The PDK used here is IHP SG13G2 with a modified .lib file: the timing, capacitance and power values were changed, while the .lef, .gds and wire RC files are unchanged. All results below are for the modified .lib, and differ from what the original PDK gives.

**src/rtl/simon_pkg.sv**
```systemverilog
// Shared types and constants for the Simon game datapath.
// Holds the input-capture state encoding, colour codes and button helpers.
package simon_pkg;

    localparam int unsigned SEQ_W   = 32;
    localparam int unsigned ROUND_W = 4;

    localparam logic [1:0] COL_0 = 2'b00;
    localparam logic [1:0] COL_1 = 2'b01;
    localparam logic [1:0] COL_2 = 2'b10;
    localparam logic [1:0] COL_3 = 2'b11;

    typedef enum logic [2:0] {
        StIdle,
        StClear,
        StArmed,
        StWaitPress,
        StWaitRelease,
        StSubmit,
        StWaitAck
    } cap_state_t;

    function automatic logic is_onehot(input logic [3:0] b);
        return (b != 4'b0000) && ((b & (b - 4'd1)) == 4'b0000);
    endfunction

    function automatic logic [1:0] btn_to_code(input logic [3:0] b);
        logic [1:0] code;
        case (b)
            4'b0001: code = COL_0;
            4'b0010: code = COL_1;
            4'b0100: code = COL_2;
            4'b1000: code = COL_3;
            default: code = COL_0;
        endcase
        return code;
    endfunction

endpackage

```
**src/rtl/btn_debounce.sv**
```systemverilog
// Two-flop synchroniser plus stability counter for the 4 colour buttons.
// Publishes a pattern only after it has held for DEBOUNCE_CYCLES cycles.
module btn_debounce
    import simon_pkg::*;
#(
    parameter int unsigned DEBOUNCE_CYCLES = 16
) (
    input  logic       clk,
    input  logic       rst_n,
    input  logic       clr,
    input  logic [3:0] btn,
    output logic [3:0] stable,
    output logic       changed
);

    localparam int unsigned CNT_W = $clog2(DEBOUNCE_CYCLES + 1);
    localparam logic [CNT_W-1:0] CNT_MAX = CNT_W'(DEBOUNCE_CYCLES);

    logic [3:0]       sync1_q;
    logic [3:0]       sync2_q;
    logic [3:0]       prev_q;
    logic [CNT_W-1:0] cnt_q;

    always_ff @(posedge clk or negedge rst_n) begin
        if (!rst_n) begin
            sync1_q <= 4'b0000;
            sync2_q <= 4'b0000;
            prev_q  <= 4'b0000;
            cnt_q   <= '0;
            stable  <= 4'b0000;
            changed <= 1'b0;
        end else if (clr) begin
            sync1_q <= 4'b0000;
            sync2_q <= 4'b0000;
            prev_q  <= 4'b0000;
            cnt_q   <= '0;
            stable  <= 4'b0000;
            changed <= 1'b0;
        end else begin
            sync1_q <= btn;
            sync2_q <= sync1_q;
            changed <= 1'b0;
            // cnt_q counts how many consecutive cycles prev_q has been seen
            if (sync2_q != prev_q) begin
                prev_q <= sync2_q;
                cnt_q  <= CNT_W'(1);
            end else if (cnt_q != CNT_MAX) begin
                cnt_q <= cnt_q + CNT_W'(1);
            end
            if ((cnt_q == CNT_MAX) && (stable != prev_q)) begin
                stable  <= prev_q;
                changed <= 1'b1;
            end
        end
    end

endmodule

```
**src/rtl/input_capture.sv**
```systemverilog
// Captures the player's debounced colour presses for one round into a packed
// 2-bit-per-colour word and hands it to check_state with a submit pulse.
module input_capture
    import simon_pkg::*;
#(
    parameter int unsigned DEBOUNCE_CYCLES = 16,
    parameter int unsigned TIMEOUT_CYCLES  = 5_000_000
) (
    input  logic               clk,
    input  logic               rst_n,
    input  logic               rst_input,
    input  logic               en_input,
    input  logic [ROUND_W-1:0] round_ctr_in,
    input  logic [3:0]         btn,
    input  logic               complete_check,
    output logic [SEQ_W-1:0]   seq_in_check,
    output logic               en_check,
    output logic               input_busy,
    output logic               timeout,
    output logic [3:0]         colour_led
);

    localparam logic [23:0] TIMER_MAX = 24'(TIMEOUT_CYCLES - 1);

    cap_state_t  state_q;
    logic [4:0]  target_q;
    logic [4:0]  count_q;
    logic [23:0] timer_q;
    logic [3:0]  stable;
    logic        changed;

    btn_debounce #(
        .DEBOUNCE_CYCLES(DEBOUNCE_CYCLES)
    ) u_debounce (
        .clk    (clk),
        .rst_n  (rst_n),
        .clr    (rst_input),
        .btn    (btn),
        .stable (stable),
        .changed(changed)
    );

    assign input_busy = (state_q != StIdle);

    always_ff @(posedge clk or negedge rst_n) begin
        if (!rst_n) begin
            state_q      <= StIdle;
            target_q     <= 5'd0;
            count_q      <= 5'd0;
            timer_q      <= 24'd0;
            seq_in_check <= '0;
            en_check     <= 1'b0;
            timeout      <= 1'b0;
            colour_led   <= 4'b0000;
        end else if (rst_input) begin
            state_q      <= StIdle;
            target_q     <= 5'd0;
            count_q      <= 5'd0;
            timer_q      <= 24'd0;
            seq_in_check <= '0;
            en_check     <= 1'b0;
            timeout      <= 1'b0;
            colour_led   <= 4'b0000;
        end else begin
            en_check <= 1'b0;
            timeout  <= 1'b0;
            case (state_q)
                StIdle: begin
                    if (en_input) begin
                        target_q <= {1'b0, round_ctr_in} + 5'd1;
                        state_q  <= StClear;
                    end
                end
                StClear: begin
                    seq_in_check <= '0;
                    count_q      <= 5'd0;
                    timer_q      <= 24'd0;
                    state_q      <= StArmed;
                end
                StArmed: begin
                    // A key still held from the previous round must be released first
                    if (stable == 4'b0000) begin
                        state_q <= StWaitPress;
                    end
                end
                StWaitPress: begin
                    if (changed && is_onehot(stable)) begin
                        seq_in_check[{count_q[3:0], 1'b0} +: 2] <= btn_to_code(stable);
                        count_q    <= count_q + 5'd1;
                        colour_led <= stable;
                        timer_q    <= 24'd0;
                        state_q    <= StWaitRelease;
                    end else if (timer_q == TIMER_MAX) begin
                        timeout <= 1'b1;
                        timer_q <= 24'd0;
                        state_q <= StIdle;
                    end else begin
                        timer_q <= timer_q + 24'd1;
                    end
                end
                StWaitRelease: begin
                    if (stable == 4'b0000) begin
                        colour_led <= 4'b0000;
                        if (count_q == target_q) begin
                            en_check <= 1'b1;
                            state_q  <= StSubmit;
                        end else begin
                            state_q <= StWaitPress;
                        end
                    end
                end
                StSubmit: begin
                    state_q <= StWaitAck;
                end
                StWaitAck: begin
                    if (complete_check) begin
                        state_q <= StIdle;
                    end
                end
                default: begin
                    state_q <= StIdle;
                end
            endcase
        end
    end

endmodule
```
**config.mk**
```make
export PLATFORM = ihp-sg13g2
export DESIGN_NAME = input_capture
export DESIGN_NICKNAME = d
export VERILOG_FILES = /design/src/rtl/simon_pkg.sv /design/src/rtl/btn_debounce.sv /design/src/rtl/input_capture.sv
export SDC_FILE = /design/constraint.sdc
export NUM_CORES = 1
export LEC_CHECK = 0
export BUFFER_PORTS_ARGS = -buffer_cell sg13g2_buf_2
export CAP_MARGIN = 10
export CORE_ASPECT_RATIO = 0.7
export CORE_MARGIN = 20
export CORE_UTILIZATION = 59
export CTS_CLUSTER_DIAMETER = 200
export DETAILED_ROUTE_END_ITERATION = 10
export GPL_TIMING_DRIVEN = 1
export LIB_FILES = /design/modified/sg13g2_stdcell_typ_1p20V_25C.lib
export PLACE_DENSITY = 0.82
export SYNTH_ARGS = -nofsm -noshare
export SYNTH_HDL_FRONTEND = slang
export SYNTH_SLANG_ARGS = --single-unit
```
**constraint.sdc**
```tcl
create_clock -name clk -period 2.4 [get_ports clk]
set_input_delay 0.24 -clock clk [delete_from_list [all_inputs] [get_ports clk]]
set_output_delay 0.24 -clock clk [all_outputs]
set_load 0.02 [all_outputs]
```
**ihp-sg13g2_excerpts/config.mk**
```make
# Some lines of ihp-sg13g2/config.mk
# The design's config.mk overrides what is set with ?=.
export DONT_USE_CELLS += \
sg13g2_lgcp_1 \
sg13g2_sighold \
sg13g2_slgcp_1 \
sg13g2_dfrbp_2
export CORE_MARGIN ?= 17.5
export PLACE_DENSITY ?= 0.65
export MIN_ROUTING_LAYER    ?= Metal2
export MAX_ROUTING_LAYER    ?= Metal5
```
**ihp-sg13g2_excerpts/tech.lef**
```lef
# Some lines of ihp-sg13g2/lef/sg13g2_tech.lef
LAYER Metal1
  TYPE ROUTING ;
  DIRECTION HORIZONTAL ;
  PITCH 0.42 ;
  WIDTH 0.16 ;
END Metal1
LAYER Metal2
  TYPE ROUTING ;
  DIRECTION VERTICAL ;
  PITCH 0.48 ;
  WIDTH 0.20 ;
END Metal2
LAYER Metal3
  TYPE ROUTING ;
  DIRECTION HORIZONTAL ;
  PITCH 0.42 ;
  WIDTH 0.20 ;
END Metal3
LAYER Metal4
  TYPE ROUTING ;
  DIRECTION VERTICAL ;
  PITCH 0.48 ;
  WIDTH 0.20 ;
END Metal4
LAYER Metal5
  TYPE ROUTING ;
  DIRECTION HORIZONTAL ;
  PITCH 0.42 ;
  WIDTH 0.20 ;
END Metal5
# Some lines of ihp-sg13g2/lef/sg13g2_stdcell.lef
SITE CoreSite
  CLASS CORE ;
  SIZE 0.48 BY 3.78 ;
END CoreSite
```
**ihp-sg13g2_excerpts/setRC.tcl**
```tcl
# Some lines of ihp-sg13g2/setRC.tcl
# Resistance in kohm and capacitance in pF, per um of wire. Final timing uses extracted values instead.
set_layer_rc -layer Metal2 -resistance 2.53519E-03 -capacitance 1.69121E-04
set_layer_rc -layer Metal3 -resistance 1.54329E-03 -capacitance 1.82832E-04
set_layer_rc -layer Metal4 -resistance 6.31424E-04 -capacitance 1.66454E-04
set_layer_rc -layer Metal5 -resistance 6.84051E-04 -capacitance 8.57431E-05
set_wire_rc -signal -resistance 2.07259E-03 -capacitance 1.73072E-04
set_wire_rc -clock -resistance 2.48603E-03 -capacitance 1.44812E-04
```
**ihp-sg13g2_excerpts/modified/cells.lib**
```liberty
/* Modified .lib (not the original IHP SG13G2 values) */
/* An excerpt, not the whole library; the values are the modified ones that the flow read. It holds,
   for a selection of cell families, the type with the most total area after synthesis (run 1). Some
   cells of the worst setup path after synthesis (run 1) are included. Some of that path's arcs have
   their delay table, with only the index points near the path's slews and loads. Of an arc's
   conditions, only those that set its delay on the path are kept. The other tables are samples, cut
   to their first index points. Other cells, attributes and tables are omitted. */
/* /design/modified/sg13g2_stdcell_typ_1p20V_25C.lib (modified) */
library (sg13g2_stdcell_typ_1p20V_25C) {
  delay_model : table_lookup;
  capacitive_load_unit (1,pf);
  leakage_power_unit : "1pW";
  time_unit : "1ns";
  voltage_unit : "1V";
  input_threshold_pct_fall : 50;
  input_threshold_pct_rise : 50;
  nom_voltage : 1.2;
  output_threshold_pct_fall : 50;
  output_threshold_pct_rise : 50;
  slew_lower_threshold_pct_fall : 20;
  slew_lower_threshold_pct_rise : 20;
  slew_upper_threshold_pct_fall : 80;
  slew_upper_threshold_pct_rise : 80;
  power_lut_template (POWER_7x7ds1) {
    variable_1 : input_transition_time;
    variable_2 : total_output_net_capacitance;
  }
  lu_table_template (TIMING_DELAY_7x7ds1) {
    variable_1 : input_net_transition;
    variable_2 : total_output_net_capacitance;
  }
  power_lut_template (passive_POWER_7x1ds1) {
    variable_1 : input_transition_time;
  }
  cell (sg13g2_a21oi_1) {
    area : 9.072;
    cell_leakage_power : 135.083;
    pin (Y) {
      direction : "output";
      function : "!((A1*A2)+B1)";
    }
    pin (A1) {
      direction : "input";
      capacitance : 0.00229058;
    }
    pin (A2) {
      direction : "input";
      capacitance : 0.00231761;
    }
    pin (B1) {
      direction : "input";
      capacitance : 0.0021875;
    }
  }
  cell (sg13g2_a22oi_1) {
    area : 10.8486;
    pin (Y) {
      direction : "output";
      function : "!((A1*A2)+(B1*B2))";
      timing () {
        related_pin : "A1";
        timing_sense : negative_unate;
        timing_type : combinational;
        when : "(A2 * B1)";
        cell_fall (TIMING_DELAY_7x7ds1) {
          index_1 ("0.0966, 0.174");
          index_2 ("0.001, 0.0234, 0.039");
          values ( \
            "0.126303, 0.301637, 0.408868", \
            "0.160135, 0.363738, 0.476367" \
          );
        }
      }
    }
    pin (A1) {
      direction : "input";
      capacitance : 0.00235874;
    }
    pin (A2) {
      direction : "input";
      capacitance : 0.00235272;
    }
    pin (B1) {
      direction : "input";
      capacitance : 0.00230878;
    }
    pin (B2) {
      direction : "input";
      capacitance : 0.0022917;
    }
  }
  cell (sg13g2_and2_1) {
    area : 9.072;
    cell_leakage_power : 156.875;
    pin (X) {
      direction : "output";
      function : "(A*B)";
    }
    pin (A) {
      direction : "input";
      capacitance : 0.0019832;
    }
    pin (B) {
      direction : "input";
      capacitance : 0.00197817;
    }
  }
  cell (sg13g2_and2_2) {
    area : 10.8864;
    pin (X) {
      direction : "output";
      function : "(A*B)";
      timing () {
        related_pin : "A";
        timing_sense : positive_unate;
        timing_type : combinational;
        cell_rise (TIMING_DELAY_7x7ds1) {
          index_1 ("0.0186, 0.0966, 0.174");
          index_2 ("0.001, 0.0468, 0.078");
          values ( \
            "0.0952136, 0.185492, 0.236543", \
            "0.137393, 0.228648, 0.279697", \
            "0.167582, 0.261045, 0.312222" \
          );
        }
      }
    }
    pin (A) {
      direction : "input";
      capacitance : 0.00198014;
    }
    pin (B) {
      direction : "input";
      capacitance : 0.00199151;
    }
  }
  cell (sg13g2_buf_1) {
    area : 7.2576;
    cell_leakage_power : 172.095;
    pin (X) {
      direction : "output";
      function : "A";
    }
    pin (A) {
      direction : "input";
      capacitance : 0.00262553;
    }
  }
  cell (sg13g2_buf_8) {
    area : 23.5872;
    pin (X) {
      direction : "output";
      function : "A";
      timing () {
        related_pin : "A";
        timing_sense : positive_unate;
        timing_type : combinational;
        cell_rise (TIMING_DELAY_7x7ds1) {
          index_1 ("0.0186, 0.0966, 0.174");
          index_2 ("0.001, 0.1872");
          values ( \
            "0.0748663, 0.172473", \
            "0.125529, 0.224711", \
            "0.15849, 0.260303" \
          );
        }
      }
    }
    pin (A) {
      direction : "input";
      capacitance : 0.0099363;
    }
  }
  cell (sg13g2_dfrbpq_1) {
    area : 48.9888;
    cell_leakage_power : 382.887;
    pin (Q) {
      direction : "output";
      function : "IQ";
      timing () {
        related_pin : "CLK";
        timing_sense : non_unate;
        timing_type : rising_edge;
        cell_rise (TIMING_DELAY_7x7ds1) {
          index_1 ("0.0186, 0.0966, 0.174");
          index_2 ("0.001, 0.0234");
          values ( \
            "0.167254, 0.237065", \
            "0.207455, 0.277881", \
            "0.234921, 0.305218" \
          );
        }
      }
    }
    pin (CLK) {
      direction : "input";
      capacitance : 0.00246502;
      internal_power () {
        rise_power (passive_POWER_7x1ds1) {
          index_1 ("0.0186, 0.0966, 0.174");
          values ( \
            "0.0125934, 0.012153, 0.0121831" \
          );
        }
      }
    }
    pin (D) {
      direction : "input";
      capacitance : 0.00126346;
    }
    pin (RESET_B) {
      direction : "input";
      capacitance : 0.00452713;
    }
    ff (IQ,IQN) {
      clear : "RESET_B'";
      clocked_on : "CLK";
      next_state : "D";
    }
  }
  cell (sg13g2_inv_1) {
    area : 5.4432;
    cell_leakage_power : 85.0543;
    pin (Y) {
      direction : "output";
      function : "!(A)";
      timing () {
        related_pin : "A";
        timing_sense : negative_unate;
        timing_type : combinational;
        cell_rise (TIMING_DELAY_7x7ds1) {
          index_1 ("0.0186, 0.0966");
          index_2 ("0.001, 0.0234");
          values ( \
            "0.0296132, 0.122252", \
            "0.0573601, 0.183426" \
          );
        }
      }
    }
    pin (A) {
      direction : "input";
      capacitance : 0.00246601;
    }
  }
  cell (sg13g2_mux2_1) {
    area : 18.144;
    cell_leakage_power : 386.752;
    pin (X) {
      direction : "output";
      function : "(!S*A0)+(S*A1)";
      timing () {
        related_pin : "S";
        timing_sense : negative_unate;
        timing_type : combinational;
        when : "(A0 * !A1)";
        cell_rise (TIMING_DELAY_7x7ds1) {
          index_1 ("0.174, 0.3294");
          index_2 ("0.001, 0.0234, 0.039");
          values ( \
            "0.271317, 0.382229, 0.452018", \
            "0.318349, 0.429363, 0.499251" \
          );
        }
      }
    }
    pin (A0) {
      direction : "input";
      capacitance : 0.0030308;
    }
    pin (A1) {
      direction : "input";
      capacitance : 0.00314422;
    }
    pin (S) {
      direction : "input";
      capacitance : 0.00550484;
    }
  }
  cell (sg13g2_nand2_1) {
    area : 7.2576;
    cell_leakage_power : 90.1826;
    pin (Y) {
      direction : "output";
      function : "!(A*B)";
      internal_power () {
        related_pin : "B";
        rise_power (POWER_7x7ds1) {
          index_1 ("0.0186, 0.0966, 0.174");
          index_2 ("0.001, 0.0234, 0.039");
          values ( \
            "0.0028005, 0.00301232, 0.00297688", \
            "0.00258148, 0.00281688, 0.00282434", \
            "0.00274851, 0.00272835, 0.00278162" \
          );
        }
      }
    }
    pin (A) {
      direction : "input";
      capacitance : 0.00334768;
    }
    pin (B) {
      direction : "input";
      capacitance : 0.00345462;
    }
  }
  cell (sg13g2_nand3_1) {
    area : 9.072;
    pin (Y) {
      direction : "output";
      function : "!(A*B*C)";
      timing () {
        related_pin : "C";
        timing_sense : negative_unate;
        timing_type : combinational;
        cell_fall (TIMING_DELAY_7x7ds1) {
          index_1 ("0.0186, 0.0966");
          index_2 ("0.001, 0.0234");
          values ( \
            "0.0908702, 0.306096", \
            "0.1318, 0.355783" \
          );
        }
      }
    }
    pin (A) {
      direction : "input";
      capacitance : 0.00334053;
    }
    pin (B) {
      direction : "input";
      capacitance : 0.00349101;
    }
    pin (C) {
      direction : "input";
      capacitance : 0.00345584;
    }
  }
  cell (sg13g2_nor2_1) {
    area : 7.2576;
    cell_leakage_power : 78.7773;
    pin (Y) {
      direction : "output";
      function : "!(A+B)";
      timing () {
        related_pin : "A";
        timing_sense : negative_unate;
        timing_type : combinational;
        cell_rise (TIMING_DELAY_7x7ds1) {
          index_1 ("0.0186, 0.0966");
          index_2 ("0.001, 0.0234");
          values ( \
            "0.0633413, 0.261105", \
            "0.099072, 0.3081" \
          );
        }
      }
    }
    pin (A) {
      direction : "input";
      capacitance : 0.00240214;
    }
    pin (B) {
      direction : "input";
      capacitance : 0.00230606;
    }
  }
  cell (sg13g2_o21ai_1) {
    area : 9.072;
    cell_leakage_power : 110.177;
    pin (Y) {
      direction : "output";
      function : "!((A1+A2)*B1)";
      timing () {
        related_pin : "A2";
        timing_sense : negative_unate;
        timing_type : combinational;
        cell_rise (TIMING_DELAY_7x7ds1) {
          index_1 ("0.0186, 0.0966, 0.174");
          index_2 ("0.001, 0.0234, 0.039");
          values ( \
            "0.0625777, 0.231509, 0.346398", \
            "0.0940502, 0.269631, 0.384896", \
            "0.11614, 0.306871, 0.422604" \
          );
        }
      }
      internal_power () {
        related_pin : "B1";
        rise_power (POWER_7x7ds1) {
          index_1 ("0.0186, 0.0966");
          index_2 ("0.001, 0.0234");
          values ( \
            "0.00210589, 0.0027445", \
            "0.00191518, 0.002451" \
          );
        }
      }
    }
    pin (A1) {
      direction : "input";
      capacitance : 0.00330412;
    }
    pin (A2) {
      direction : "input";
      capacitance : 0.00327379;
    }
    pin (B1) {
      direction : "input";
      capacitance : 0.00314544;
    }
  }
  cell (sg13g2_or2_1) {
    area : 9.072;
    cell_leakage_power : 156.257;
    pin (X) {
      direction : "output";
      function : "(A+B)";
      timing () {
        related_pin : "A";
        timing_sense : positive_unate;
        timing_type : combinational;
        cell_rise (TIMING_DELAY_7x7ds1) {
          index_1 ("0.0186, 0.0966");
          index_2 ("0.001, 0.0234");
          values ( \
            "0.0992054, 0.21532", \
            "0.164614, 0.281649" \
          );
        }
      }
    }
    pin (A) {
      direction : "input";
      capacitance : 0.00209844;
    }
    pin (B) {
      direction : "input";
      capacitance : 0.00195255;
    }
  }
  cell (sg13g2_xor2_1) {
    area : 14.5152;
    cell_leakage_power : 210.691;
    pin (X) {
      direction : "output";
      function : "(A^B)";
      timing () {
        related_pin : "B";
        timing_sense : positive_unate;
        timing_type : combinational;
        when : "!A";
        cell_rise (TIMING_DELAY_7x7ds1) {
          index_1 ("0.0966, 0.174, 0.3294");
          index_2 ("0.001, 0.0234");
          values ( \
            "0.166696, 0.371833", \
            "0.200125, 0.40538", \
            "0.249479, 0.455239" \
          );
        }
      }
    }
    pin (A) {
      direction : "input";
      capacitance : 0.0053431;
    }
    pin (B) {
      direction : "input";
      capacitance : 0.00477612;
    }
  }
}
```
# results with the modified .lib
Yosys cells after proc, flatten, opt, wreduce, memory -nomap -nowiden. Cells that the tools add are included.

$add $sub $neg: 6. $mul: 0. Div/mod/pow operators: 0. Order comparisons: 0. Eq/ne operators: 21. Shift operators: 2. Multiplexer cells: 50. Bitwise gates (word level): 1. Reduce and logical (&&, ||, !) cells: 19.

Operators with widths (count): 24-bit two-way mux (3); 32-bit two-way mux (2); 32-bit one-hot mux with 2 select lines (1); 24-bit one-hot mux with 2 select lines (1); 5-bit two-way mux (8); 4-bit two-way mux (9); 32-bit bitwise mux (1); 2-bit by 7-bit variable shift with 32-bit output (first input constant) (1); 2-bit by 7-bit indexed part select with 32-bit output (1); 24-bit by 1-bit adder with 24-bit output (second input constant) (1); 24-bit by 23-bit equality test with 1-bit output (second input constant) (1); 3-bit two-way mux (8); 3-bit one-hot mux with 7 select lines (1); 3-bit inequality test (second input constant) (5); 3-bit nonzero test (4); 5-bit by 1-bit adder with 5-bit output (second input constant) (2); 1-bit two-way mux (10); 5-bit one-hot mux with 2 select lines (1); 3-bit equality test (second input constant) (3); 4-bit logical NOT (2); 4-bit inequality test (2); 4-bit one-hot mux with 2 select lines (1); 2-bit nonzero test (4); 5-bit negator with 7-bit output (1); other kinds (20) (26).

Register bits: 97. Bits in latches: 0. Memory bits (writable): 0. Memory bits (read-only): 0. Bits of input ports: 13. Output and inout port bits: 39. Logic and storage cells: 113. Memories: 0.

Logic depth before layout (Yosys ltp). Gate-level depths: netlist (run 1).

Depth after elaboration: 13. Gate-level depth with buffers: 10. Depth with buffers taken out: 6.

By module. From an unflattened synthesis (run 1), not the netlist that was laid out.

Cells, all modules: 511. Area, all modules: 8823.3 um^2.

By module, submodules not included: input_capture (times used 1, cells an instance 433, area an instance 7152.2 um^2, sequential area each 3674.2 um^2); btn_debounce (times used 1, cells an instance 78, area an instance 1671.1 um^2, sequential area each 1077.8 um^2).

Worst setup path before layout (run 1). OpenSTA, ideal clock, no wires.

Path kind: register to register. From: register u_debounce.stable[3]. To: register seq_in_check[26]. Library setup time: 0.132 ns. Arrival: 1.720 ns. Required time: 2.268 ns. Slack: 0.547 ns. Cell stages (with the launch flop): 10. Buffers on the path: 3. Clock period less this slack: 1.853 ns. Path through: dfrbpq_1 > xor2_1 > a22oi_1 > buf_4 > o21ai_1 > buf_4 > and2_2 > buf_8 > nand3_1 > mux2_1.

Longest elaborated chain between the ends: 10. Elaborated cells between the ends (all ways): 20. Classes of those cells: 1 x add/sub; 4 x eq/ne; 1 x shift; 8 x mux; 1 x bitwise; 5 x reduce/logical.

Ends and longest elaborated chain: start, declared (RTL line btn_debounce.sv:12) `output logic [3:0] stable,`; start signal, assigned (RTL line btn_debounce.sv:51) `stable <= prev_q;`; 4-bit equality test (tied with other cells) (RTL line simon_pkg.sv:29) `case (b)`; 2-bit one-hot mux with 3 select lines (RTL line simon_pkg.sv:29); 2-bit two-way mux (RTL line input_capture.sv:87) `if (changed && is_onehot(stable)) begin`; 2-bit two-way mux (RTL line input_capture.sv:67) `case (state_q)`; 2-bit two-way mux (RTL line input_capture.sv:55) `end else if (rst_input) begin`; 2-bit by 7-bit indexed part select with 32-bit output (RTL line input_capture.sv:88) `seq_in_check[{count_q[3:0], 1'b0} +: 2] <= btn_to_code(stable);`; 32-bit bitwise mux (RTL line input_capture.sv:88); 32-bit two-way mux (RTL line input_capture.sv:87); 32-bit one-hot mux with 2 select lines (RTL line input_capture.sv:67); 32-bit two-way mux (RTL line input_capture.sv:55); end signal, assigned by index (RTL line input_capture.sv:88); end, declared (RTL line input_capture.sv:16) `output logic [SEQ_W-1:0] seq_in_check,`.

Several ways; a longest one is shown, not always the timed one. The select of a mux whose other input is x is not followed. A chain may end at the register's enable or synchronous reset.

Worst setup path after layout (run 1).
From: register u_debounce.stable[3]. To: register seq_in_check[25].

The elaborated chain is that of the path after synthesis.

Cells and area after synthesis (run 1), for the excerpt's cell types.
Cells by type: dfrbpq_1 (count 97, area of all instances 4751.9 um^2); o21ai_1 (count 61, area of all instances 553.4 um^2); nand2_1 (count 62, area of all instances 450.0 um^2); mux2_1 (count 20, area of all instances 362.9 um^2); xor2_1 (count 22, area of all instances 319.3 um^2); a21oi_1 (count 27, area of all instances 244.9 um^2); nor2_1 (count 33, area of all instances 239.5 um^2); nand3_1 (count 25, area of all instances 226.8 um^2); and2_1 (count 22, area of all instances 199.6 um^2); buf_1 (count 20, area of all instances 145.2 um^2); buf_8 (count 4, area of all instances 94.3 um^2); inv_1 (count 11, area of all instances 59.9 um^2); or2_1 (count 5, area of all instances 45.4 um^2); and2_2 (count 1, area of all instances 10.9 um^2); a22oi_1 (count 1, area of all instances 10.8 um^2); other types (19) (count 122, area of all instances 1378.9 um^2); total (count 533, area of all instances 9093.7 um^2).

Cell delays on the worst setup path before layout (run 1). OpenSTA, ideal clock, no wires.

Path kind: register to register. Launch clock arrival: 0.0000 ns.

Arc by arc: dfrbpq_1 (arc CLK->Q, edge in and out rise->rise, slew at the input 0.0000 ns, output load 0.0226 pF, cell delay 0.2247 ns, output arrival 0.2247 ns); xor2_1 (arc B->X, edge in and out rise->rise, slew at the input 0.1068 ns, output load 0.0043 pF, cell delay 0.2016 ns, output arrival 0.4263 ns); a22oi_1 (arc A1->Y, edge in and out rise->fall, slew at the input 0.1085 ns, output load 0.0041 pF, cell delay 0.1565 ns, output arrival 0.5827 ns); buf_4 (arc A->X, edge in and out fall->fall, slew at the input 0.1080 ns, output load 0.0161 pF, cell delay 0.1530 ns, output arrival 0.7357 ns); o21ai_1 (arc A2->Y, edge in and out fall->rise, slew at the input 0.0408 ns, output load 0.0045 pF, cell delay 0.0980 ns, output arrival 0.8338 ns); buf_4 (arc A->X, edge in and out rise->rise, slew at the input 0.0911 ns, output load 0.0232 pF, cell delay 0.1715 ns, output arrival 1.0053 ns); and2_2 (arc A->X, edge in and out rise->rise, slew at the input 0.0573 ns, output load 0.0101 pF, cell delay 0.1342 ns, output arrival 1.1394 ns); buf_8 (arc A->X, edge in and out rise->rise, slew at the input 0.0469 ns, output load 0.0245 pF, cell delay 0.1056 ns, output arrival 1.2451 ns); nand3_1 (arc C->Y, edge in and out rise->fall, slew at the input 0.0362 ns, output load 0.0109 pF, cell delay 0.1962 ns, output arrival 1.4412 ns); mux2_1 (arc S->X, edge in and out fall->rise, slew at the input 0.1959 ns, output load 0.0012 pF, cell delay 0.2792 ns, output arrival 1.7204 ns).

Arrival: 1.7204 ns. Required time: 2.2675 ns. Slack: 0.5471 ns.

# results with the modified .lib
==> metrics.log, run 1 <==
[metrics] run status: complete, but fails checks
[metrics] violated checks: fanout limit
[metrics] number of warning messages in the yosys log: 1
[metrics] most common cell after layout, fill and taps aside: dfrbpq_1
[metrics] Worst Hold Endpoint: target_q[0]
[metrics] pin count of the biggest net entering global routing: 17
[metrics] clock-pin slew of the registers on the worst-case setup and hold paths: 0.04 ns
[metrics] Reg2Reg Setup Slack: 0.13 ns
[metrics] Max rail drop VDD: 6.98 mV
[metrics] Tightest Hold Check Type: primary input to register
[metrics] Pwr Density: 404 mW/mm^2
[metrics] cell count of the worst hold path: 2
[metrics] net switching share of the total power: 14.4%
[metrics] setup violation total in the final timing report: 0
[metrics] x dimension of the die: 188 um
[metrics] clock insertion delay at the later pin of the skew report: 0.45 ns
[metrics] iteration-0 DRC count of the detailed router: 246
[metrics] critical path required time: 2.72 ns
[metrics] actual transition at the worst max-transition pin: 0.526 ns
[metrics] htree depth: 4
[metrics] die height: 144 um
[metrics] number of nets at the end of the flow: 646
[metrics] simple-gate area share of the yosys netlist: 23.9%
[metrics] arrival time worst endpoint: 2.58 ns
[metrics] per-instance average area after synthesis: 17.1 sq um
[metrics] overall power consumption: 4.28 mW
[metrics] Worst Clk Skew: 0.00818 ns
[metrics] placed wire-length estimate after detailed placement: 12,900 um
[metrics] RR Endpoint: seq_in_check[25]
[metrics] CTS sink cnt: 97
[metrics] initial antenna violation count: 0
[metrics] worst reg2reg path depth: 7
[metrics] total Metal3 wirelength after detailed routing: 7910 um
[metrics] Final Instance Count excl. Fillers: 646
[metrics] nature of the critical path endpoint: register
[metrics] share of the synthesized area in compound gates (AO/OA/AOI/OAI): 10.7%
[metrics] tap cell count: 0
[metrics] effective utilization at floorplan: 62.6%
[metrics] maximum fanout encountered on the critical timing path: 7
[metrics] Achievable Freq: 441 MHz
[metrics] cell count after placement: 608
[metrics] weighted congestion at the end of routability-driven global placement: 0.509
[metrics] antenna diode instance count: 0
[metrics] Hold Slack: 0.0377 ns
[metrics] multiplexer share of the synthesized area: 3.99%
[metrics] net switching component of the power: 615 uW
[metrics] Slew Limit Fails: 0
[metrics] final WL: 16,900 um
[metrics] vias in the first global route: 4,239
[metrics] origin of the worst min-delay path: round_ctr_in[0]
[metrics] Post-route DRC: 0
[metrics] number of flip-flops and latches in the synthesized netlist: 97
[metrics] first-pass GRT wire length: 26,500 um
[metrics] post-layout min period: 2.27 ns
[metrics] overall die area: 0.0271 sq mm
[metrics] dominant combinational cell family by area after synthesis: simple AND/OR/NAND/NOR gates
[metrics] proportion of synthesized chip area in sequential cells: 52.3%
[metrics] number of buffers inserted during clock tree synthesis: 17
[metrics] part of the total power dissipated in the clock network: 37.1%
[metrics] Core Area: 0.0145 sq mm
[metrics] Final Hold Vio Count: 0
[metrics] buffer levels on the longest clock path: 2
[metrics] critical register-to-register path startpoint: u_debounce.stable[3]
[metrics] Post-DRT Antenna Nets: 0
[metrics] Metal2 routed wirelength after detailed routing: 8200 um
[metrics] commonest cells after routing, fill and taps aside: dfrbpq_1, buf_1, nand2_1, o21ai_1, buf_2
[metrics] register share of total power: 59.0%
[metrics] TritonCTS clock tree: built
[metrics] detail-routed net length per standard cell: 26.1 um
[metrics] global router's overall resource usage: 8.59%
[metrics] startpoint class of the critical path: register
[metrics] path type of the worst setup path: register to register
[metrics] buffer type at the clock tree root: buf_8
[metrics] Synth Net Count: 546
[metrics] number of input and output port buffers inserted: 51
[metrics] post-layout worst setup margin: 0.132 ns
[metrics] synthesized instance count: 533
[metrics] Metal4 WL: 718 um
[metrics] headroom to the max-slew limit: 79.0%
[metrics] Internal Power: 3.66 mW
[metrics] cell at the slowest stage of the critical path: o21ai_1
[metrics] max capacitance violation total: 0
[metrics] global-route congestion overflow total: 0
[metrics] fraction of final layout cells sized beyond drive strength 1: 13.2%
[metrics] number of max-fanout violations in the final report: 1
[metrics] synthesis-to-layout area growth: 16.4%
[metrics] cell area after technology mapping: 0.00909 sq mm
[metrics] combinational group share of total power: 3.9%
[metrics] via-per-instance ratio: 6.45
[metrics] number of vias in the routed layout: 4,169
[metrics] final cycle utilization of the critical path: 94.5%
[metrics] distinct cell type count of the synthesized netlist: 34
[metrics] post-synthesis xor/xnor area fraction: 4.79%
[metrics] reported leakage power: 297 nW
[metrics] most used flip-flop cell after synthesis: dfrbpq_1
[metrics] biggest cell delay along the critical path: 0.35 ns
[metrics] I/O pin count: 52
[metrics] first drt pass iteration count: 4
[metrics] worst path cell trace: xor2_1 -> a22oi_1 -> o21ai_1 -> buf_1 -> nand2_2 -> nor3_2 -> mux2_1
[metrics] setup repair after global routing missed its margin: yes
[metrics] post-placement worst setup slack: 0.176 ns
[metrics] number of rows created at floorplan: 26
[critical path: cells and delay by family (launching register included)]
family                 cells  cell delay [ns]
multiplexers               1             0.33
buffers and inverters      1             0.27
XOR/XNOR                   1             0.24
AO/OA/AOI/OAI              2             0.57
flip-flops                 1             0.28
AND/OR/NAND/NOR            2             0.45
[sequential cells by signal, indices dropped and copies added (netlist names)]
name and flops:
colour_led 4, count_q 5, en_check 1, seq_in_check 32
state_q 3, target_q 5, timeout 1, timer_q 24
u_debounce.changed 1, u_debounce.cnt_q 5, u_debounce.prev_q 4, u_debounce.stable 4
u_debounce.sync1_q 4, u_debounce.sync2_q 4
[cells by family (layout without fill, tap and decap cells)]
group / after synthesis / count (layout)
AO/OA/AOI/OAI: 102 / 102
XOR/XNOR: 30 / 30
buffers and inverters: 44 / 157
flip-flops: 97 / 97
multiplexers: 20 / 20
AND/OR/NAND/NOR: 240 / 240
[per-layer routing]
layer	up-vias	global-route usage, %	share of wire [%]
Metal2	1895	20.6	49
Metal5	-	0	0.34
Metal4	6	0.0692	4.3
Metal1	2117	-	-
Metal3	151	14.5	47
[layout make-up]
class,count,area (sq um)
sequential,97,4750
clock buffer,32,858
multi-input combinational,392,3950
timing repair buffer,114,965
inverter,11,59.9
fill,601,3940
[metrics by stage]
step                      cell area, sq um  util, %  setup TNS, ns
after floorplan                       9090        -              0
after global placement                9640     66.4              0
after detailed placement              9640     66.4              0
after CTS                            10600     72.7              0
after global routing                 10600     72.9        -0.0165
final                                10600     72.9              0
[cell usage after synthesis, types with 13 or more instances]
library cell	n	share of area, %
and2_1	22	2.2
nor3_1	13	1.3
nor2_1	33	2.6
a21oi_1	27	2.7
mux2_1	20	4.0
dfrbpq_1	97	52
buf_1	20	1.6
nor2b_1	26	2.6
xor2_1	22	3.5
o21ai_1	61	6.1
nand3_1	25	2.5
nand2_1	62	4.9
[what timing repair did]
action,CTS,global route
hold buffers,4,0
gates resized for setup,0,2
setup buffers,0,2
endpoints found under the hold margin,4,0
endpoints found under the setup margin,0,7
[how the worst max path moves through the flow]
stage / from / to / slack [ns]
global route: u_debounce.stable[1] / timer_q[11] / -0.008
CTS: u_debounce.stable[3] / seq_in_check[23] / 0.17
floorplan: u_debounce.stable[3] / seq_in_check[26] / 0.55
finish: u_debounce.stable[3] / seq_in_check[25] / 0.13
global placement: u_debounce.stable[3] / seq_in_check[23] / 0.22
detailed placement: u_debounce.stable[2] / seq_in_check[23] / 0.18
[power groups by stage]
stage          combinational, mW  sequential (mW)  clock [mW]
3_3_place_gp               0.154             2.56           0
2_1_floorplan              0.102             2.55           0
4_1_cts                    0.165             2.52        1.61
5_1_grt                    0.183             2.52        1.67
3_5_place_dp               0.160             2.56           0
6_report                   0.167             2.52        1.59
Power figures use the tool's default switching activity.
==> inputs of run 2 (changes only) <==
- PLACE_DENSITY: 0.82 -> unset
- PLACE_DENSITY_LB_ADDON: unset -> 0.15
# results with the modified .lib
==> run 2 against run 1 <==
The flow still finishes with violations (fanout limit); die area did not move; final cell count fell by 0.46%; via count shrank 3.0%; sequential power is essentially flat; first-iteration DRC count is 3.3% higher; global-route usage rose by 0.059 points; count of clock-buffer cells in the layout stayed put; routed wire length is 0.89% higher; core utilization fell by 0.17 points; worst setup slack gained 0.11 ns; non-clock buffer count is 3 lower.
==> metrics.log, run 2 (synthesized netlist as in run 1, its figures left out) <==
[metrics] run status: complete, but fails checks
[metrics] violated checks: fanout limit
[metrics] placed wire-length estimate after detailed placement: 13,000 um (+0.43%)
[metrics] layout filler cell count: 625 (+4.0%)
[metrics] overall die area: 0.0271 sq mm (unchanged)
[metrics] Worst Clk Skew: 0.00401 ns (-0.00417 ns)
[metrics] buffer type at the clock tree root: buf_8
[metrics] vias in the first global route: 4,174 (-1.5%)
[metrics] post-placement worst setup slack: 0.194 ns (+0.0180 ns)
[metrics] Top reg by flops: seq_in_check
[metrics] worst reg2reg path depth: 7 (unchanged)
[metrics] origin of the worst min-delay path: round_ctr_in[0]
[metrics] nature of the critical path endpoint: register
[metrics] biggest cell delay along the critical path: 0.35 ns (about the same)
[metrics] number of nets at the end of the flow: 643 (-0.46%)
[metrics] Sequential Area: 0.00475 sq mm (unchanged)
[metrics] number of vias in the routed layout: 4,045 (-3.0%)
[metrics] Slew Limit Fails: 0 (unchanged)
[metrics] commonest cells after routing, fill and taps aside: dfrbpq_1, buf_1, nand2_1, o21ai_1, buf_2
[metrics] reported leakage power: 292 nW (-1.4%)
[metrics] via-per-instance ratio: 6.29 (-2.5%)
[metrics] Top Family by Delay on Critical Path: simple AND/OR/NAND/NOR gates
[metrics] detail-routed net length per standard cell: 26.5 um (+1.4%)
[metrics] pin count of the biggest net entering global routing: 17 (unchanged)
[metrics] global router's overall resource usage: 8.65% (+0.059 points)
[metrics] CTS sink cnt: 97 (unchanged)
[metrics] post-layout worst setup margin: 0.244 ns (+0.112 ns)
[metrics] clock-pin slew of the registers on the worst-case setup and hold paths: 0.04 ns (about the same)
[metrics] number of buffers inserted during clock tree synthesis: 17 (unchanged)
[metrics] x dimension of the die: 188 um (unchanged)
[metrics] Max rail drop VDD: 6.33 mV (-9.2%)
[metrics] iteration-0 DRC count of the detailed router: 254 (+3.3%)
[metrics] most common cell after layout, fill and taps aside: dfrbpq_1
[metrics] Reg2Reg Setup Slack: 0.24 ns (+0.11 ns)
[metrics] Post-DRT Antenna Nets: 0 (unchanged)
[metrics] placed standard-cell area: 0.00963 sq mm (-0.11%)
[metrics] startpoint class of the critical path: register
[metrics] max capacitance violation total: 0 (unchanged)
[metrics] Pwr Density: 405 mW/mm^2 (+0.38%)
[metrics] Post-route DRC: 0 (unchanged)
[metrics] first drt pass iteration count: 4 (unchanged)
[metrics] Tightest Hold Check Type: primary input to register
[metrics] actual transition at the worst max-transition pin: 0.501 ns (-0.0247 ns)
[metrics] Core Area: 0.0145 sq mm (unchanged)
[metrics] headroom to the max-slew limit: 80.0% (+0.99 points)
[metrics] Worst Hold Endpoint: target_q[0]
[metrics] critical path required time: 2.71 ns (about the same)
[metrics] critical register-to-register path startpoint: u_debounce.stable[3]
[metrics] start point of the critical path: u_debounce.stable[3]
[metrics] Final Hold Vio Count: 0 (unchanged)
[metrics] initial antenna violation count: 0 (unchanged)
[metrics] maximum fanout encountered on the critical timing path: 7 (unchanged)
[metrics] count of buffer and inverter cells on the critical path: 1 (unchanged)
[metrics] htree depth: 4 (unchanged)
[metrics] post-layout instance area: 0.0106 sq mm (-0.24%)
[metrics] largest registers ranked by flip-flop count: seq_in_check: 32 flops, timer_q: 24 flops
[metrics] cell at the slowest stage of the critical path: mux2_1
[metrics] synthesis-to-layout area growth: 16.2%
[metrics] path type of the worst setup path: register to register
[metrics] TritonCTS clock tree: built
[metrics] weighted congestion at the end of routability-driven global placement: 0.521 (+2.3%)
[metrics] arrival time worst endpoint: 2.46 ns (-0.12 ns)
[metrics] effective utilization at floorplan: 62.6% (unchanged)
[metrics] Achievable Freq: 464 MHz (+5.2%)
[metrics] number of input and output port buffers inserted: 51 (unchanged)
[metrics] number of rows created at floorplan: 26 (unchanged)
[metrics] setup violation total in the final timing report: 0 (unchanged)
[metrics] global-route congestion overflow total: 0 (unchanged)
[metrics] Hold Slack: 0.0231 ns (-0.0146 ns)
[metrics] number of max-fanout violations in the final report: 1 (unchanged)
[metrics] I/O pin count: 52 (unchanged)
[metrics] tap cell count: 0 (unchanged)
[metrics] number of setup buffers added after CTS: 0 (unchanged)
[metrics] cell count of the worst hold path: 2 (unchanged)
[metrics] worst path cell trace: xor2_1 -> a22oi_1 -> buf_1 -> nor2_2 -> nand2b_1 -> nand2_1 -> mux2_1
[metrics] antenna diode instance count: 0 (unchanged)
[metrics] clock insertion delay at the later pin of the skew report: 0.44 ns (about the same)
[metrics] post-layout min period: 2.16 ns (-0.112 ns)
[metrics] die height: 144 um (unchanged)
[metrics] Largest register FFs: 32 (unchanged)
[metrics] Fin Setup TNS: 0 ns (unchanged)
[metrics] RR Endpoint: colour_led[1]
[metrics] fraction of final layout cells sized beyond drive strength 1: 13.4% (+0.22 points)
[metrics] final cycle utilization of the critical path: 89.8% (-4.7 points)
[metrics] setup repair after global routing missed its margin: no
[metrics] buffer levels on the longest clock path: 2 (unchanged)
[metrics] final WL: 17,000 um (+0.89%)
[metrics] Multi-input gate area: 0.00395 sq mm (unchanged)
[metrics] first-pass GRT wire length: 26,800 um (+1.0%)
run 2: cell count changes in the layout (fill, tap and decap cells not counted):
cell / before / now
buf_1: 72 / 68
buf_2: 52 / 54
buf_4: 1 / 0
run 2: power by group:
group	switching, mW	internal (mW)
logic	0.105	0.0616
clock network	0.505	1.09
registers	0.0128	2.51
run 2: stage by stage:
stage / utilization (%) / cells / total power, mW
finish: 72.7 / 643 / 4.28
global route: 72.7 / 643 / 4.38
CTS: 72.6 / 643 / 4.30
detailed placement: 66.3 / 607 / 2.72
global placement: 66.3 / 607 / 2.71
floorplan: - / 533 / 2.66
run 2: timing repair:
action | 4_1_cts | 5_1_grt
hold buffers | 4 | 0
setup endpoints to repair | 0 | 3
hold endpoints to repair | 4 | 0
gates resized for setup | 0 | 2
run 2: worst reg2reg max path, stage delays in order, from the launching register on:
cell and delay, ns:
dfrbpq_1 0.27, xor2_1 0.23, a22oi_1 0.21, buf_1 0.19, nor2_2 0.26, nand2b_1 0.22, nand2_1 0.27, mux2_1 0.35
run 2: final cells by class:
cell class / instances / share of cell area (%)
inverter: 11 / 0.567
multi-input combinational: 392 / 37.4
sequential: 97 / 45.0
clock buffer: 32 / 8.12
timing repair buffer: 111 / 8.90
run 2: worst max path at each step:
stage / endpoint / slack, ns / cells past startpoint
after detailed placement: seq_in_check[15] / 0.19 / 7
after floorplan: seq_in_check[26] / 0.55 / 9
after global routing: timer_q[11] / 0.001 / 7
after global placement: seq_in_check[15] / 0.33 / 7
after CTS: seq_in_check[15] / 0.19 / 7
final: colour_led[1] / 0.24 / 7
run 2: routing by layer:
layer | wire (um) | vias up | share of wire (%) | global-route usage [%]
Metal3 | 8310 | 108 | 49 | 14.8
Metal4 | 372 | 6 | 2.2 | 0
Metal2 | 8280 | 1821 | 49 | 20.5
Metal5 | 71 | - | 0.42 | 0
Metal1 | - | 2110 | - | -
==> inputs of run 3 (changes only) <==
- SLEW_MARGIN: unset -> 10
- clock period: 2.4 -> 2.19 ns (I/O delays scaled with it)
# results with the modified .lib
==> run 3 against run 2 <==
The run still ends with fanout limit unresolved; final cell count rose by 3.0%; non-clock buffer count grew 19; register-to-register slack got worse by 0.13 ns; routed wire length increased by 3.3%; sequential power grew 9.5%; die area unchanged; cell area up 1.9%; global-route usage rose by 0.18 points; clock skew fell by 0.00083 ns; core utilization rose by 1.4 points; count of clock-buffer cells in the layout stayed put; first-iteration DRC count shrank 9.8%; largest cell class unchanged; highest routed layer unchanged.
==> metrics.log, run 3 (synthesized netlist as in run 1, its figures left out) <==
[metrics] Pwr Density: 437 mW/mm^2 (+7.7%)
[metrics] TritonCTS clock tree: built
[metrics] weighted congestion at the end of routability-driven global placement: 0.530 (+1.7%)
[metrics] largest registers ranked by flip-flop count: seq_in_check: 32 flops, timer_q: 24 flops
[metrics] Top Family by Delay on Critical Path: simple AND/OR/NAND/NOR gates
[metrics] synthesis-to-layout area growth: 18.3%
[metrics] number of rows created at floorplan: 26 (unchanged)
[metrics] fraction of final layout cells sized beyond drive strength 1: 14.8% (+1.4 points)
[metrics] Layout Utilization: 74.1% (+1.4 points)
[metrics] biggest cell delay along the critical path: 0.36 ns (about the same)
[metrics] critical path required time: 2.49 ns (-0.22 ns)
[metrics] cell at the slowest stage of the critical path: mux2_1
[metrics] setup violation total in the final timing report: 0 (unchanged)
[metrics] detail-routed net length per standard cell: 26.6 um (+0.30%)
[metrics] number of buffers inserted during clock tree synthesis: 17 (unchanged)
[metrics] reported leakage power: 284 nW (-3.1%)
[metrics] global router's overall resource usage: 8.82% (+0.18 points)
[metrics] final WL: 17,600 um (+3.3%)
[metrics] clock insertion delay at the later pin of the skew report: 0.44 ns (about the same)
[metrics] nature of the critical path endpoint: register
[metrics] final cycle utilization of the critical path: 94.6% (+4.8 points)
[metrics] number of nets at the end of the flow: 662 (+3.0%)
[metrics] maximum fanout encountered on the critical timing path: 6 (-1)
[metrics] Slew Limit Fails: 0 (unchanged)
[metrics] most common cell after layout, fill and taps aside: dfrbpq_1
[metrics] number of vias in the routed layout: 4,208 (+4.0%)
[metrics] pin count of the biggest net entering global routing: 17 (unchanged)
[metrics] clock-pin slew of the registers on the worst-case setup and hold paths: 0.04 ns (about the same)
[metrics] count of buffer and inverter cells on the critical path: 1 (unchanged)
[metrics] Achievable Freq: 483 MHz (+4.0%)
[metrics] startpoint class of the critical path: register
[metrics] Final Hold Vio Count: 0 (unchanged)
[metrics] overall power consumption: 4.70 mW (+9.7%)
[metrics] htree depth: 4 (unchanged)
[metrics] max capacitance violation total: 0 (unchanged)
[metrics] CTS sink cnt: 97 (unchanged)
[metrics] headroom to the max-slew limit: 84.9% (+4.9 points)
[metrics] run status: complete, but fails checks
[metrics] I/O pin count: 52 (unchanged)
[metrics] Post-route DRC: 0 (unchanged)
[metrics] arrival time worst endpoint: 2.37 ns (-0.09 ns)
[metrics] violated checks: fanout limit
[metrics] x dimension of the die: 188 um (unchanged)
[metrics] initial antenna violation count: 0 (unchanged)
[metrics] Multi-input gate area: 0.00398 sq mm (+0.60%)
[metrics] antenna diode instance count: 0 (unchanged)
[metrics] placed wire-length estimate after detailed placement: 13,400 um (+3.1%)
[metrics] Top reg by flops: seq_in_check
[metrics] Core Area: 0.0145 sq mm (unchanged)
[metrics] actual transition at the worst max-transition pin: 0.378 ns (-0.124 ns)
[metrics] overall die area: 0.0271 sq mm (unchanged)
[metrics] Largest register FFs: 32 (unchanged)
[metrics] iteration-0 DRC count of the detailed router: 229 (-9.8%)
[metrics] first drt pass iteration count: 4 (unchanged)
[metrics] commonest cells after routing, fill and taps aside: dfrbpq_1, buf_1, nand2_1, o21ai_1, buf_2
[metrics] via-per-instance ratio: 6.36 (+1.0%)
[metrics] worst path cell trace: xor2_1 -> a22oi_1 -> buf_1 -> nor2_2 -> nand2b_1 -> nand2_1 -> mux2_1
[metrics] Sequential Area: 0.00475 sq mm (about the same)
[metrics] die height: 144 um (unchanged)
[metrics] Max rail drop VDD: 6.31 mV (-0.32%)
[metrics] effective utilization at floorplan: 62.6% (unchanged)
[metrics] Worst Clk Skew: 0.00318 ns (-0.000830 ns)
[metrics] tap cell count: 0 (unchanged)
[metrics] post-layout min period: 2.07 ns (-0.0837 ns)
[metrics] Tightest Hold Check Type: primary input to register
[metrics] number of max-fanout violations in the final report: 1 (unchanged)
[metrics] global-route congestion overflow total: 0 (unchanged)
[metrics] buffer type at the clock tree root: buf_8
[metrics] buffer levels on the longest clock path: 2 (unchanged)
[metrics] layout filler cell count: 640 (+2.4%)
[metrics] number of input and output port buffers inserted: 51 (unchanged)
[metrics] path type of the worst setup path: register to register
[metrics] first-pass GRT wire length: 27,500 um (+2.6%)
[metrics] Post-DRT Antenna Nets: 0 (unchanged)
[metrics] vias in the first global route: 4,306 (+3.2%)
## run 3: routing by layer
metal / track usage [%] / wire (um) / vias up
Metal4: 0.121 / 610 / 2
Metal5: 0 / 8 / -
Metal3: 15.0 / 8330 / 126
Metal1: - / - / 2142
Metal2: 21.0 / 8650 / 1938
## run 3: final timing paths
kind / startpoint / depth (start not counted) / end / slack (ns)
setup / recovery: u_debounce.stable[2] / 7 / colour_led[0] / 0.12
hold / removal: round_ctr_in[0] / 2 / target_q[0] / 0.02
setup reg to reg: u_debounce.stable[2] / 7 / colour_led[0] / 0.12
hold reg to reg: u_debounce.sync1_q[1] / 1 / u_debounce.sync2_q[1] / 0.31
max in group asynchronous: rst_n / 3 / timer_q[17] / 1.38
min in group asynchronous: rst_n / 1 / seq_in_check[4] / 0.07
## run 3: timing repair
item | CTS | global route
hold buffers | 4 | 0
setup buffers | 0 | 13
endpoints found under the hold margin | 4 | 0
resized for setup | 0 | 14
endpoints found under the setup margin | 0 | 35
## run 3: final cells by class
class                      count  share of cell area (%)
multi-input combinational    392                    37.0
timing repair buffer         130                    10.3
sequential                    97                    44.2
clock buffer                  32                    7.98
inverter                      11                   0.556
## run 3: through the flow
stage | TNS (ns) | setup WS (ns) | cell area [sq um] | cells | hold WS (ns)
2_1_floorplan | 0 | 0.337 | 9090 | 533 | 0.291
3_3_place_gp | 0 | 0.0972 | 9670 | 613 | 0.296
3_5_place_dp | 0 | 0.0551 | 9670 | 613 | 0.295
4_1_cts | 0 | 0.0179 | 10600 | 649 | 0.00777
5_1_grt | -0.00111 | -0.00111 | 10800 | 662 | 0.0222
6_report | 0 | 0.118 | 10800 | 662 | 0.0227
## run 3: where the power goes
group | internal (mW) | switching (mW) | total, mW
sequential | 2.75 | 0.0133 | 2.76
combinational | 0.0721 | 0.118 | 0.190
clock | 1.19 | 0.552 | 1.74
